[config.mk]
export PLATFORM = asap7
export DESIGN_NAME = char_motion_ctrl
export DESIGN_NICKNAME = d
export VERILOG_FILES = /design/src/rtl/game_map_pkg.sv /design/src/rtl/tile_probe.sv /design/src/rtl/char_motion_ctrl.sv
export SDC_FILE = /design/constraint.sdc
export NUM_CORES = 1
export LEC_CHECK = 0
export BUFFER_PORTS_ARGS = -buffer_cell BUFx4_ASAP7_75t_R
export CAP_MARGIN = 10
export CORE_MARGIN = 1
export CORE_UTILIZATION = 40
export CORNER = BC
export DETAILED_ROUTE_END_ITERATION = 10
export GPL_TIMING_DRIVEN = 0
export PLACE_DENSITY = 0.69
export SETUP_SLACK_MARGIN = 30.0
export SLEW_MARGIN = 20
export SYNTH_ARGS = -nofsm -noshare
export SYNTH_HDL_FRONTEND = slang
export SYNTH_SLANG_ARGS = --single-unit
[constraint.sdc]
# times in ps, capacitances in fF
create_clock -name clk -period 480 [get_ports clk]
set_input_delay 48 -clock clk [delete_from_list [all_inputs] [get_ports clk]]
set_output_delay 48 -clock clk [all_outputs]
set_load 0.5 [all_outputs]
[src/rtl/game_map_pkg.sv]
// Shared tile-map definitions for the player controller and the sprite/tile address generator.
// Row 0 is the top of the screen; within a row, bit 19 is column 0.
package game_map_pkg;

    localparam int unsigned TILE_SIZE   = 32;
    localparam int unsigned MAP_W       = 20;
    localparam int unsigned MAP_H       = 15;
    localparam int unsigned IMG_W       = 32;
    localparam int unsigned IMG_H       = 32;
    localparam int unsigned WALK_FRAMES = 6;
    localparam int unsigned IDLE_FRAMES = 4;

    localparam logic [9:0] START_X = 10'd32;
    localparam logic [9:0] START_Y = 10'd416;

    localparam logic [MAP_W-1:0] TILE_MAP [MAP_H] = '{
        20'b1111_1111_1111_1111_1111,  // 0
        20'b1000_0000_0000_0000_0001,  // 1
        20'b1000_0000_0000_0000_0001,  // 2
        20'b1000_0000_0000_0000_0001,  // 3
        20'b1000_0000_0000_0000_0001,  // 4
        20'b1000_0000_0000_0000_0001,  // 5
        20'b1000_0000_0000_0000_0001,  // 6
        20'b1000_0000_0000_0000_0001,  // 7
        20'b1000_0000_0000_0000_0001,  // 8
        20'b1000_0000_0000_0000_0001,  // 9
        20'b1000_0000_0000_0000_0001,  // 10
        20'b1111_0000_0000_0000_0001,  // 11: low ceiling over columns 1..3
        20'b1000_0000_0000_0000_0001,  // 12
        20'b1000_0000_0000_0001_0001,  // 13: wall block at column 15
        20'b1111_1111_1111_1111_1111   // 14: floor
    };

    typedef enum logic [2:0] {
        StIdle,
        StHProbe0,
        StHProbe1,
        StHCommit,
        StVProbe0,
        StVProbe1,
        StVCommit,
        StAnim
    } char_state_t;

    // Caller guarantees gx < MAP_W and gy < MAP_H.
    function automatic logic map_solid(input logic [4:0] gx, input logic [3:0] gy);
        logic [4:0] bit_idx;
        bit_idx = 5'(MAP_W - 1) - gx;
        return TILE_MAP[gy][bit_idx];
    endfunction

endpackage

[src/rtl/tile_probe.sv]
// Combinational tile lookup: pixel (px, py) -> solid. Anything off the map, including
// negative coordinates, reads as solid.
module tile_probe
    import game_map_pkg::*;
(
    input  logic signed [10:0] px,
    input  logic signed [10:0] py,
    output logic               solid
);

    logic [4:0] gx;
    logic [4:0] gy;
    logic       unused_low;

    assign gx = px[9:5];
    assign gy = py[9:5];
    assign unused_low = ^{px[4:0], py[4:0]};

    always_comb begin
        if (px[10] || py[10] || gx >= 5'(MAP_W) || gy >= 5'(MAP_H)) begin
            solid = 1'b1;
        end else begin
            solid = map_solid(gx, gy[3:0]);
        end
    end

endmodule

[src/rtl/char_motion_ctrl.sv]
// Per-frame player controller: on each vsync rising edge moves, jumps and animates the sprite,
// probing one map cell per cycle. Define CHAR_JUMP_EN to build in jump, gravity and vertical steps.
module char_motion_ctrl
    import game_map_pkg::*;
#(
    parameter int H_SPEED  = 2,
    parameter int JUMP_V   = 10,
    parameter int GRAVITY  = 1,
    parameter int V_MAX    = 8,
    parameter int ANIM_DIV = 6
) (
    input  logic       clk,
    input  logic       rst,
    input  logic       vsync,
    input  logic       btn_left,
    input  logic       btn_right,
    input  logic       btn_jump,
    output logic [9:0] img_x,
    output logic [9:0] img_y,
    output logic [2:0] frame_idx,
    output logic       is_moving,
    output logic       face_left
);

    char_state_t state;

    logic               vsync_d;
    logic               tick;
    logic               btn_l_q;
    logic               btn_r_q;
    logic               move_l;
    logic               move_r;
    logic               moving;
    logic               hit_q;
    logic               solid;
    logic               mv_chg;
    logic [7:0]         anim_div;
    logic [2:0]         frame_lim;
    logic signed [10:0] x_s;
    logic signed [10:0] y_s;
    logic signed [10:0] cx;
    logic signed [10:0] lead_x;
    logic signed [10:0] probe_x;
    logic signed [10:0] probe_y;
    logic [9:0]         x_base;
    logic [9:0]         x_hit;

    assign tick   = vsync & ~vsync_d;
    assign move_l = btn_l_q & ~btn_r_q;
    assign move_r = btn_r_q & ~btn_l_q;
    assign moving = move_l | move_r;

    assign x_s    = signed'({1'b0, img_x});
    assign y_s    = signed'({1'b0, img_y});
    assign cx     = move_r ? x_s + 11'(H_SPEED) : x_s - 11'(H_SPEED);
    assign lead_x = move_r ? cx + 11'sd31 : cx;
    // Snap against the hit tile; a negative lead edge wraps to 0 via modulo-1024 arithmetic.
    assign x_base = {lead_x[9:5], 5'd0};
    assign x_hit  = move_r ? x_base - 10'd32 : x_base + 10'd32;

    assign frame_lim = is_moving ? 3'(WALK_FRAMES - 1) : 3'(IDLE_FRAMES - 1);

`ifdef CHAR_JUMP_EN
    logic               btn_j_q;
    logic               grounded;
    logic               grounded_nxt;
    logic signed [5:0]  vel;
    logic signed [5:0]  vel_hit;
    logic signed [5:0]  vel_nxt;
    logic signed [6:0]  vel_sum;
    logic signed [10:0] cy;
    logic signed [10:0] vprobe_y;
    logic [9:0]         y_base;
    logic [9:0]         y_nxt;

    always_comb begin
        cy = y_s + 11'(vel);
        if (vel > 0) begin
            vprobe_y = cy + 11'sd31;
        end else if (vel < 0) begin
            vprobe_y = cy;
        end else begin
            vprobe_y = y_s + 11'sd32;
        end
        y_base       = {vprobe_y[9:5], 5'd0};
        y_nxt        = img_y;
        vel_hit      = '0;
        grounded_nxt = 1'b0;
        if (vel == 0) begin
            grounded_nxt = hit_q;
        end else if (!hit_q) begin
            y_nxt   = cy[9:0];
            vel_hit = vel;
        end else if (vel > 0) begin
            y_nxt        = y_base - 10'd32;
            grounded_nxt = 1'b1;
        end else begin
            y_nxt = y_base + 10'd32;
        end
        vel_sum = 7'(vel_hit) + 7'(GRAVITY);
        vel_nxt = vel_hit;
        if (!grounded_nxt) begin
            vel_nxt = (vel_sum > 7'(V_MAX)) ? 6'(V_MAX) : vel_sum[5:0];
        end
    end
`else
    logic unused_jump;

    assign unused_jump = btn_jump;
    assign img_y       = START_Y;
`endif

    always_comb begin
        probe_x = lead_x;
        probe_y = y_s;
        case (state)
            StHProbe1: probe_y = y_s + 11'sd31;
`ifdef CHAR_JUMP_EN
            StVProbe0: probe_y = vprobe_y;
            StVProbe1: begin
                probe_x = x_s + 11'sd31;
                probe_y = vprobe_y;
            end
`endif
            default: ;
        endcase
        if (state == StVProbe0) begin
            probe_x = x_s;
        end
    end

    tile_probe u_tile_probe (
        .px    (probe_x),
        .py    (probe_y),
        .solid (solid)
    );

    always_ff @(posedge clk or posedge rst) begin
        if (rst) begin
            state     <= StIdle;
            vsync_d   <= 1'b0;
            btn_l_q   <= 1'b0;
            btn_r_q   <= 1'b0;
            hit_q     <= 1'b0;
            mv_chg    <= 1'b0;
            anim_div  <= '0;
            img_x     <= START_X;
            frame_idx <= '0;
            is_moving <= 1'b0;
            face_left <= 1'b0;
`ifdef CHAR_JUMP_EN
            img_y     <= START_Y;
            btn_j_q   <= 1'b0;
            vel       <= '0;
            grounded  <= 1'b0;
`endif
        end else begin
            vsync_d <= vsync;
            unique case (state)
                StIdle: begin
                    if (tick) begin
                        btn_l_q <= btn_left;
                        btn_r_q <= btn_right;
`ifdef CHAR_JUMP_EN
                        btn_j_q <= btn_jump;
`endif
                        state   <= StHProbe0;
                    end
                end
                StHProbe0: begin
                    hit_q <= solid;
`ifdef CHAR_JUMP_EN
                    if (grounded && btn_j_q) begin
                        vel <= 6'(-JUMP_V);
                    end
`endif
                    state <= StHProbe1;
                end
                StHProbe1: begin
                    hit_q <= hit_q | solid;
                    state <= StHCommit;
                end
                StHCommit: begin
                    // With no direction the probe results are simply ignored.
                    if (moving) begin
                        img_x     <= hit_q ? x_hit : cx[9:0];
                        face_left <= move_l;
                    end
                    is_moving <= moving;
                    mv_chg    <= is_moving ^ moving;
`ifdef CHAR_JUMP_EN
                    state     <= StVProbe0;
`else
                    state     <= StAnim;
`endif
                end
`ifdef CHAR_JUMP_EN
                StVProbe0: begin
                    hit_q <= solid;
                    state <= StVProbe1;
                end
                StVProbe1: begin
                    hit_q <= hit_q | solid;
                    state <= StVCommit;
                end
                StVCommit: begin
                    img_y    <= y_nxt;
                    vel      <= vel_nxt;
                    grounded <= grounded_nxt;
                    state    <= StAnim;
                end
`endif
                StAnim: begin
                    if (mv_chg) begin
                        frame_idx <= '0;
                        anim_div  <= '0;
                    end else if (anim_div == 8'(ANIM_DIV - 1)) begin
                        anim_div  <= '0;
                        frame_idx <= (frame_idx >= frame_lim) ? 3'd0 : frame_idx + 3'd1;
                    end else begin
                        anim_div <= anim_div + 8'd1;
                    end
                    state <= StIdle;
                end
                default: state <= StIdle;
            endcase
        end
    end

endmodule

==> impl_metrics.py, run 1 <==
metrics = {
    "final_layout": {
        "area_growth_pct": 17.2,
        "finalInstanceArea_um2": 41.9,
        "mostFrequentLayoutCell": "TIEHIx1",
        "drive_above_1_share_pct": 35.0,
        "final_cell_mix": "TIEHIx1 (33), INVx1 (32), DFFASRHQNx1 (30)",
        "nets": 350,
        "antenna_cells": 0,
    },
    "timing": {
        "hold_viol_final": 0,
        "finalClockSkew_ps": 2.85,
        "finalCritPeriodShare_pct": 81.1,
        "max_freq_mhz": 2570,
        "worst_slack_ps": 90.9,
        "slew_violations": 0,
        "period_needed_ps": 389,
        "tightest_slew_ps": 189,
        "rsz0062_at_grt": "no",
        "tns_ps": 0,
        "relSlewSlack_pct": 40.9,
        "setup_viol": 0,
    },
    "power": {
        "power.leakage_nw": 23.0,
        "p_clk_share_pct": 6.0,
        "max-vdd-ir-drop_uv": 4670,
        "p_int_w": 0.000555,
        "p_comb_share_pct": 77.2,
        "p_per_area_nw_per_um2": 23300,
        "swShare_pct": 43.0,
        "p_seq_share_pct": 16.8,
        "p_switching_w": 0.000419,
    },
    "floorplan": {
        "die_area_um2": 131,
        "die_h_um": 11.5,
        "fp.dieW_um": 11.5,
        "pin_count": 31,
        "num_rows": 34,
        "coreArea_um2": 86.3,
        "initial_core_util_pct": 41.4,
    },
    "clocking": {
        "cts_made_buffers": 5,
        "cts_setup_buffers": 0,
        "numClockSinks": 30,
        "htree_levels": 2,
        "ctsLongestPathBuffers": 2,
        "clk_latency_ps": 37,
        "clkTransAtPathRegs_ps": 22,
        "cts_root_buffer": "BUFx2",
        "post_cts_resize_count": 0,
        "cts_tree": "done",
        "holdBufCountCts": 0,
    },
    "global_routing": {
        "first_global_vias": 2442,
        "grt_pass1_wl_um": 1150,
        "grt_overflow": 0,
        "grt_max_degree": 31,
        "grt_usage_pct": 6.55,
    },
    "logic_synthesis": {
        "syn_area_um2": 35.8,
        "yosys.cell_types.count": 38,
        "ys_ff_latch": 30,
        "synth-warning-count": 1,
        "postSynthCellCount": 279,
        "syn_area_per_cell_um2": 0.128,
        "synth_seq_area_share_pct": 31.8,
    },
    "setup_path": {
        "critical_path_class": "reg -> reg",
        "cp_data_arrival_time_ps": 414,
        "ff2ff_setup_slack_ps": 91,
        "required_ps": 504,
        "r2r_start": "btn_r_q$_DFFE_PP0P_",
        "rr_endpoint": "hit_q$_DFFE_PP0P_",
        "critPathMaxFanout": 10,
        "crit_path_start_kind": "register",
        "end_kind": "register",
        "r2r.worst_path.cells": 15,
    },
    "worst_hold_path": {
        "hold_end": "vsync_d$_DFF_PP0_",
        "hp-start": "vsync",
        "min_path_type": "in -> reg",
        "hold_depth": 1,
    },
    "detailed_routing": {
        "routedLengthm2_um": 274,
        "first_pass_iters": 4,
        "viasPerCell": 6.53,
        "final_antenna_net_count": 0,
        "dr.max_layer_used": "M5",
        "num_vias": 2683,
        "m4_wirelength_um": 57,
        "routedWlPerCell_um": 1.69,
        "route.m3.wl_um": 346,
        "drt_iter0_drc": 50,
        "wl_um": 694,
        "drc": 0,
    },
    "placed_design": {
        "preCtsSetupSlack_ps": 97.0,
        "place_area_um2": 41.3,
        "finalWeightedCongestion": 0.517,
        "port_buffers": 18,
        "dp_hpwl_um": 523,
    },
    "run_status": {
        "status": "finished clean",
    },
    "job": {
        "max-cap-violations": 0,
    },
}
## critical path: stages, from the launching register on
cell	delay, ps
DFFASRHQNx1	63
INVx1	27
NAND2x1	19
INVx1	10
BUFx2	28
OA211x2	30
BUFx6f	14
FAx1	25
BUFx2	26
NAND2x1	9
AO211x2	20
OA21x2	15
OR4x1	29
NAND3x1	14
AO221x1	23
OA31x2	21
## synthesized netlist by cell type (all sizes together)
| master | count | share of area, % |
|---|---|---|
| AND2 | 10 | 2.4 |
| AND3 | 14 | 3.5 |
| AND4 | 10 | 2.9 |
| AND5 | 1 | 0.33 |
| AO21 | 20 | 4.9 |
| AO211 | 1 | 0.65 |
| AO22 | 2 | 0.73 |
| AO221 | 1 | 0.41 |
| AO222 | 1 | 0.49 |
| AO31 | 1 | 0.65 |
| AO32 | 4 | 1.3 |
| AOI21 | 2 | 0.65 |
| AOI211 | 2 | 0.98 |
| AOI22 | 1 | 0.41 |
| BUF | 26 | 6.0 |
| DFFASRHQN | 30 | 32 |
| FA | 1 | 0.57 |
| INV | 32 | 3.9 |
| NAND2 | 16 | 3.9 |
| NAND3 | 2 | 0.90 |
| NOR2 | 10 | 2.4 |
| NOR3 | 1 | 0.45 |
| OA21 | 17 | 4.9 |
| OA211 | 6 | 2.0 |
| OA31 | 4 | 2.4 |
| OAI21 | 10 | 3.3 |
| OR2 | 9 | 2.2 |
| OR3 | 14 | 3.4 |
| OR4 | 8 | 2.3 |
| OR5 | 3 | 0.98 |
| TIEHI | 1 | 0.12 |
| TIELO | 1 | 0.12 |
| XNOR2 | 15 | 6.7 |
| XOR2 | 3 | 1.3 |
## area by class of cell
class                   instances  area (um^2)
clock inverters                 1       0.0729
tie cells                      41         1.79
plain buffers                  26         2.13
well taps                      68         1.98
multi-input cells             189         20.8
clock buffers                   6        0.539
repair buffers                 18         1.84
fillers                       494         44.4
flip-flops and latches         30         11.4
inverters                      32         1.40
## flip-flops by register name (all words and copies together), names as in the netlist
name	cells
hit_q	1
frame_idx	3
btn_l_q	1
is_moving	1
state	3
anim_div	8
mv_chg	1
vsync_d	1
img_x	9
face_left	1
btn_r_q	1
## worst max-delay path by stage
| stage | startpoint | end | slack [ps] | cells after the start |
|---|---|---|---|---|
| after floorplan | img_x[2]$_DFFE_PP0P_ | hit_q$_DFFE_PP0P_ | 113 | 15 |
| after global placement | btn_r_q$_DFFE_PP0P_ | hit_q$_DFFE_PP0P_ | 98 | 15 |
| after detailed placement | img_x[2]$_DFFE_PP0P_ | hit_q$_DFFE_PP0P_ | 97 | 15 |
| after CTS | img_x[2]$_DFFE_PP0P_ | hit_q$_DFFE_PP0P_ | 92 | 15 |
| after global routing | btn_r_q$_DFFE_PP0P_ | hit_q$_DFFE_PP0P_ | 78 | 15 |
| final | btn_r_q$_DFFE_PP0P_ | hit_q$_DFFE_PP0P_ | 91 | 15 |
## layer usage
layer,up-vias,GRT usage [%]
M7,-,0
M6,0,0
M5,0,1.34
M4,25,1.71
M3,141,13.6
M2,1475,15.2
M1,1042,-
## power groups by stage
stage | logic [W] | registers, W | clock network, W
after floorplan | 0.000668 | 0.000161 | 0
after global placement | 0.000746 | 0.000166 | 0
after detailed placement | 0.000750 | 0.000166 | 0
after CTS | 0.000752 | 0.000164 | 0.0000590
after global routing | 0.000784 | 0.000166 | 0.0000612
final | 0.000752 | 0.000164 | 0.0000580
## logic make-up after synthesis
| group | Yosys count | share of synthesized area (%) |
|---|---|---|
| compound gates | 72 | 23.7 |
| xor+xnor | 18 | 8.08 |
| fa+ha+maj | 1 | 0.571 |
| buf+inv | 58 | 9.87 |
| flops | 30 | 31.8 |
| other cells | 2 | 0.245 |
| simple gates | 98 | 25.7 |
## per-stage QoR
| step | hold WS [ps] | utilization, % | std cells | power (W) |
|---|---|---|---|---|
| 2_1_floorplan | 38.0 | - | 318 | 0.000829 |
| 3_3_place_gp | 49.6 | 47.9 | 404 | 0.000912 |
| 3_5_place_dp | 50.8 | 47.9 | 404 | 0.000916 |
| 4_1_cts | 13.1 | 48.6 | 411 | 0.000975 |
| 5_1_grt | 12.2 | 48.6 | 411 | 0.00101 |
| 6_report | 14.0 | 48.6 | 411 | 0.000974 |
Power figures use the tool's default switching activity.
==> run 2, diff against run 1 <==
--- a/config.mk
+++ b/config.mk
@@ -5,6 +5,7 @@
 export SDC_FILE = /design/constraint.sdc
 export NUM_CORES = 1
 export LEC_CHECK = 0
+export ABC_AREA = 1
 export BUFFER_PORTS_ARGS = -buffer_cell BUFx4_ASAP7_75t_R
 export CAP_MARGIN = 10
 export CORE_MARGIN = 1
==> constraint.sdc (replaced) <==
# times in ps, capacitances in fF
create_clock -name clk -period 400 [get_ports clk]
set_input_delay 40 -clock clk [delete_from_list [all_inputs] [get_ports clk]]
set_output_delay 40 -clock clk [all_outputs]
set_load 0.5 [all_outputs]
==> impl_metrics.py, run 2 <==
metrics = {
    "run_status": {
        "status": "finished clean",
    },
    "global_routing": {
        "gr-usage-m3_pct": 12.6,
        "top_usage_layer": "M2",
        "first_global_vias": 2417,
        "grt_pass1_wl_um": 1080,
        "m4_usage_pct": 1.89,
        "grt_util_m2_pct": 13.8,
        "grt_max_degree": 31,
        "grt_usage_pct": 6.12,
        "grt_overflow": 0,
    },
    "clocking": {
        "cts_tree": "done",
        "ctsLongestPathBuffers": 2,
        "clk_latency_ps": 37,
        "cts_root_buffer": "BUFx2",
        "holdBufCountCts": 0,
        "numClockSinks": 30,
        "htree_levels": 2,
        "cts_made_buffers": 5,
        "clkTransAtPathRegs_ps": 22,
    },
    "detailed_routing": {
        "routedLengthm2_um": 253,
        "first_pass_iters": 3,
        "drc": 0,
        "route.m3.wl_um": 321,
        "m4_wirelength_um": 46,
        "final_antenna_net_count": 0,
        "drt_iter0_drc": 29,
        "viasPerCell": 5.91,
        "wl_um": 643,
        "num_vias": 2599,
        "routedWlPerCell_um": 1.46,
    },
    "timing": {
        "finalCritPeriodShare_pct": 91.4,
        "slew_violations": 0,
        "period_needed_ps": 366,
        "setup_viol": 0,
        "max_freq_mhz": 2730,
        "rsz0062_at_grt": "yes",
        "tightest_slew_ps": 196,
        "relSlewSlack_pct": 38.9,
        "finalClockSkew_ps": 2.83,
        "hold_viol_final": 0,
        "tns_ps": 0,
    },
    "logic_synthesis": {
        "syn_area_um2": 36.9,
        "synth-main-ff-cell": "DFFASRHQNx1",
        "ys_top_cells_by_area": "DFFASRHQNx1 (31%), AO21x1 (5.9%), NAND2x1 (5.7%), OAI21x1 (5.7%), XOR2x2 (5.7%)",
        "synth_top_cell_area_share_pct": 30.9,
        "ys_ff_latch": 30,
        "synth_seq_area_share_pct": 30.9,
        "synth-warning-count": 1,
        "netlist.top_cell.by_area": "DFFASRHQNx1",
        "postSynthCellCount": 290,
        "synth-async-reset-ratio_pct": 100,
        "synth.most_common_cell": "INVx1",
        "yosys.cell_types.count": 35,
        "synthTopCellsByCount": "INVx1 (38), DFFASRHQNx1 (30), AO21x1 (25)",
        "syn_area_per_cell_um2": 0.127,
    },
    "final_layout": {
        "nets": 377,
        "final_cell_mix": "INVx1 (37), TIEHIx1 (33), DFFASRHQNx1 (30)",
        "drive_above_1_share_pct": 32.4,
        "area_growth_pct": 20.9,
        "largest_register_ffs": 9,
        "seq_area_um2": 11.4,
        "n_fill_cell": 502,
        "reg_top3": "img_x: 9 flops, anim_div: 8 flops",
        "antenna_cells": 0,
        "multi_input_area_um2": 21.6,
        "mostFrequentLayoutCell": "INVx1",
        "top_register": "img_x",
    },
    "placed_design": {
        "port_buffers": 18,
        "finalWeightedCongestion": 0.535,
        "dp_hpwl_um": 498,
    },
    "setup_path": {
        "critPathMaxFanout": 7,
        "r2r_start": "btn_r_q$_DFFE_PP0P_",
        "cp-startpoint": "btn_r_q$_DFFE_PP0P_",
        "critical_path_class": "reg -> reg",
        "crit_path_start_kind": "register",
        "end_kind": "register",
        "required_ps": 425,
        "cp_data_arrival_time_ps": 391,
    },
    "floorplan": {
        "die_area_um2": 135,
        "initial_core_util_pct": 40.8,
        "coreArea_um2": 90.3,
        "die_h_um": 11.6,
        "num_rows": 35,
        "fp.dieW_um": 11.6,
        "pin_count": 31,
    },
    "worst_hold_path": {
        "hp-start": "vsync",
        "min_path_type": "in -> reg",
    },
    "job": {
        "max-cap-violations": 0,
    },
}
run 2: critical path, stage by stage, from the launching register on:
cell	delay (ps)
DFFASRHQNx1	45
BUFx12	22
INVx11	7
NAND2x2	14
XOR2x1	23
NOR2x2	14
AOI21x1	17
NAND2x2	9
MAJx2	23
INVx2	7
FAx1	13
XOR2x2	29
XOR2x2	20
INVx1	13
XOR2x1	22
AOI21x1	16
NAND2x2	17
INVx2	6
OAI21x1	9
OAI21x1	11
NAND2x2	8
run 2: through the flow:
stage / worst slack [ps] / hold WS (ps) / area, um^2 / util, % / std cells
6_report: 34.3 / 5.24 / 44.6 / 49.3 / 440
3_5_place_dp: 20.8 / 45.2 / 42.4 / 47.0 / 417
2_1_floorplan: 41.8 / 30.0 / 38.6 / - / 329
4_1_cts: 31.6 / 4.53 / 43.8 / 48.5 / 431
5_1_grt: 19.2 / 2.56 / 44.6 / 49.3 / 440
3_3_place_gp: 22.2 / 44.7 / 42.4 / 47.0 / 417
run 2: what timing repair did:
item,in CTS,in global routing
gates resized for setup,2,1
pin swaps,4,10
setup buffers,7,9
endpoints found under the setup margin,3,3
gates cloned,0,0
run 2: final cells by class:
cell class	instances	share of cell area, %
multi-input cells	195	48.5
inverters	48	5.59
repair buffers	34	7.26
flip-flops and latches	30	25.5
clock buffers	6	1.21
clock inverters	1	0.164
plain buffers	15	3.14
tie cells	41	4.02
well taps	70	4.58
run 2: cell families after synthesis:
logic type	Yosys count	share of synthesized area, %
AO/OA/AOI/OAI	71	20.6
XOR/XNOR	19	8.43
adder cells (fa/ha/maj)	6	2.33
buffers and inverters	63	10.6
flip-flops	30	30.9
other	2	0.237
AND/OR/NAND/NOR	99	27.0
run 2: path summary, 6_finish.rpt:
path | end | slack (ps) | cells after the start
setup / recovery | hit_q$_DFFE_PP0P_ | 34 | 20
hold / removal | vsync_d$_DFF_PP0_ | 5 | 1
setup reg to reg | hit_q$_DFFE_PP0P_ | 34 | 20
hold reg to reg | img_x[5]$_DFFE_PP1P_ | 46 | 1
max in group asynchronous | img_x[5]$_DFFE_PP1P_ | 279 | 2
min in group asynchronous | anim_div[5]$_DFFE_PP0P_ | 57 | 2
run 2: per-layer routing:
metal / part of all wire (%) / up-vias
M6: 0 / 0
M5: 3.3 / 0
M3: 50 / 111
M2: 39 / 1427
M4: 7.2 / 25
M1: - / 1036
M7: 0 / -
Power of run 2 is left out: the tool's default activity adds up to more than one toggle a clock period on the data nets, which glitch-free logic cannot reach.
==> run 3, diff against run 2 <==
--- a/config.mk
+++ b/config.mk
@@ -18,4 +18,6 @@
 export SLEW_MARGIN = 20
 export SYNTH_ARGS = -nofsm -noshare
 export SYNTH_HDL_FRONTEND = slang
+export SYNTH_HIERARCHICAL = 1
+export SYNTH_MINIMUM_KEEP_SIZE = 0
 export SYNTH_SLANG_ARGS = --single-unit
==> impl_metrics.py, run 3 <==
metrics = {
    "final_layout": {
        "mostFrequentLayoutCell": "INVx1",
        "largest_register_ffs": 9,
        "utilization_pct": 50.8,
        "final_cell_mix": "INVx1 (50), TIEHIx1 (43), NOR2x1 (37)",
        "drive_above_1_share_pct": 27.6,
        "fin_cells": 496,
        "nets": 431,
        "area_growth_pct": 24.1,
        "reg_top3": "img_x: 9 flops, anim_div: 8 flops",
        "finalInstanceArea_um2": 48.6,
        "top_register": "img_x",
        "antenna_cells": 0,
    },
    "detailed_routing": {
        "drc": 0,
        "drt_iter0_drc": 73,
        "wl_um": 708,
        "final_antenna_net_count": 0,
        "routedWlPerCell_um": 1.43,
        "viasPerCell": 5.80,
        "first_pass_iters": 3,
        "route.m3.wl_um": 363,
        "routedLengthm2_um": 280,
        "m4_wirelength_um": 46,
        "num_vias": 2879,
    },
    "clocking": {
        "cts_tree": "done",
        "cts_root_buffer": "BUFx2",
        "numClockSinks": 30,
        "ctsLongestPathBuffers": 2,
        "cts_made_buffers": 5,
        "clkTransAtPathRegs_ps": 24,
        "clk_latency_ps": 38,
        "htree_levels": 2,
    },
    "setup_path": {
        "required_ps": 434,
        "r2r_start": "btn_r_q$_DFFE_PP0P_",
        "end_kind": "register",
        "critical_path_class": "reg -> reg",
        "critPathMaxFanout": 5,
        "cp-startpoint": "btn_r_q$_DFFE_PP0P_",
        "cp_data_arrival_time_ps": 403,
        "crit_path_start_kind": "register",
    },
    "placed_design": {
        "dp.cells": 465,
        "preCtsSetupSlack_ps": -6.89,
        "dp_hpwl_um": 541,
        "finalWeightedCongestion": 0.524,
        "port_buffers": 18,
        "place_area_um2": 45.5,
    },
    "timing": {
        "rsz0062_at_grt": "yes",
        "setup_viol": 0,
        "tightest_slew_ps": 183,
        "slew_violations": 0,
        "hold_viol_final": 0,
        "period_needed_ps": 369,
        "finalClockSkew_ps": 3.62,
        "finalCritPeriodShare_pct": 92.3,
        "relSlewSlack_pct": 42.9,
        "worst_slack_ps": 30.8,
        "max_freq_mhz": 2710,
    },
    "floorplan": {
        "die_h_um": 11.9,
        "pin_count": 31,
        "die_area_um2": 141,
        "coreArea_um2": 95.5,
        "fp.dieW_um": 11.9,
        "initial_core_util_pct": 40.9,
        "num_rows": 36,
    },
    "global_routing": {
        "grt_pass1_wl_um": 1150,
        "grt_max_degree": 31,
        "grt_usage_pct": 6.26,
        "grt_overflow": 0,
        "first_global_vias": 2639,
    },
    "job": {
        "max-cap-violations": 0,
    },
    "logic_synthesis": {
        "syn_area_per_cell_um2": 0.122,
        "postSynthCellCount": 321,
        "synth-warning-count": 33,
        "syn_area_um2": 39.1,
    },
    "worst_hold_path": {
        "hp-start": "vsync",
        "min_path_type": "in -> reg",
    },
    "run_status": {
        "status": "finished clean",
    },
}
==> run 3: per-stage QoR <==
step	TNS, ps	hold slack [ps]
floorplan	0	30.0
global placement	-6.08	46.2
detailed placement	-6.89	46.0
CTS	0	5.47
global route	0	4.33
finish	0	6.45
==> run 3: area by class of cell <==
| class | instances | area (um^2) |
|---|---|---|
| fillers | 524 | 47.0 |
| multi-input cells | 216 | 23.9 |
| repair buffers | 41 | 3.97 |
| well taps | 72 | 2.10 |
| clock inverters | 2 | 0.146 |
| flip-flops and latches | 30 | 11.4 |
| tie cells | 56 | 2.45 |
| plain buffers | 18 | 1.53 |
| inverters | 55 | 2.57 |
| clock buffers | 6 | 0.539 |
==> run 3: worst max-delay path: stages (launching register included) <==
cell	delay [ps]
DFFASRHQNx1	45
BUFx6f	17
INVx6	7
NAND2x2	9
BUFx6f	14
FAx1	15
INVx1	15
BUFx3	17
XOR2x1	18
AO21x1	21
OAI21x1	24
BUFx3	19
XOR2x2	28
NOR3x1	9
AO221x1	30
NAND2x1	18
AOI21x1	12
NOR3x1	13
NAND3x1	8
AO32x1	22
==> run 3: metal layers <==
layer	vias up	GRT usage [%]	share of wire, %
M1	1179	-	-
M6	0	0	0
M3	111	13.2	51
M5	0	1.56	2.5
M7	-	0	0
M4	26	1.65	6.5
M2	1563	14.0	40
==> run 3: timing repair <==
action,4_1_cts,5_1_grt
pin swaps,5,15
resized for setup,2,5
hold buffers,0,0
endpoints found under the setup margin,2,1
setup buffers,6,17
==> run 3: final timing paths <==
| check | to | slack [ps] | depth (start not counted) |
|---|---|---|---|
| hold reg to reg | state[0]$_DFFE_PP0P_ | 44 | 1 |
| setup / recovery | hit_q$_DFFE_PP0P_ | 31 | 19 |
| setup reg to reg | hit_q$_DFFE_PP0P_ | 31 | 19 |
| hold / removal | vsync_d$_DFF_PP0_ | 6 | 1 |
| max in group asynchronous | img_x[5]$_DFFE_PP1P_ | 287 | 2 |
| min in group asynchronous | btn_r_q$_DFFE_PP0P_ | 52 | 2 |
Power of run 3 is left out for the same reason.
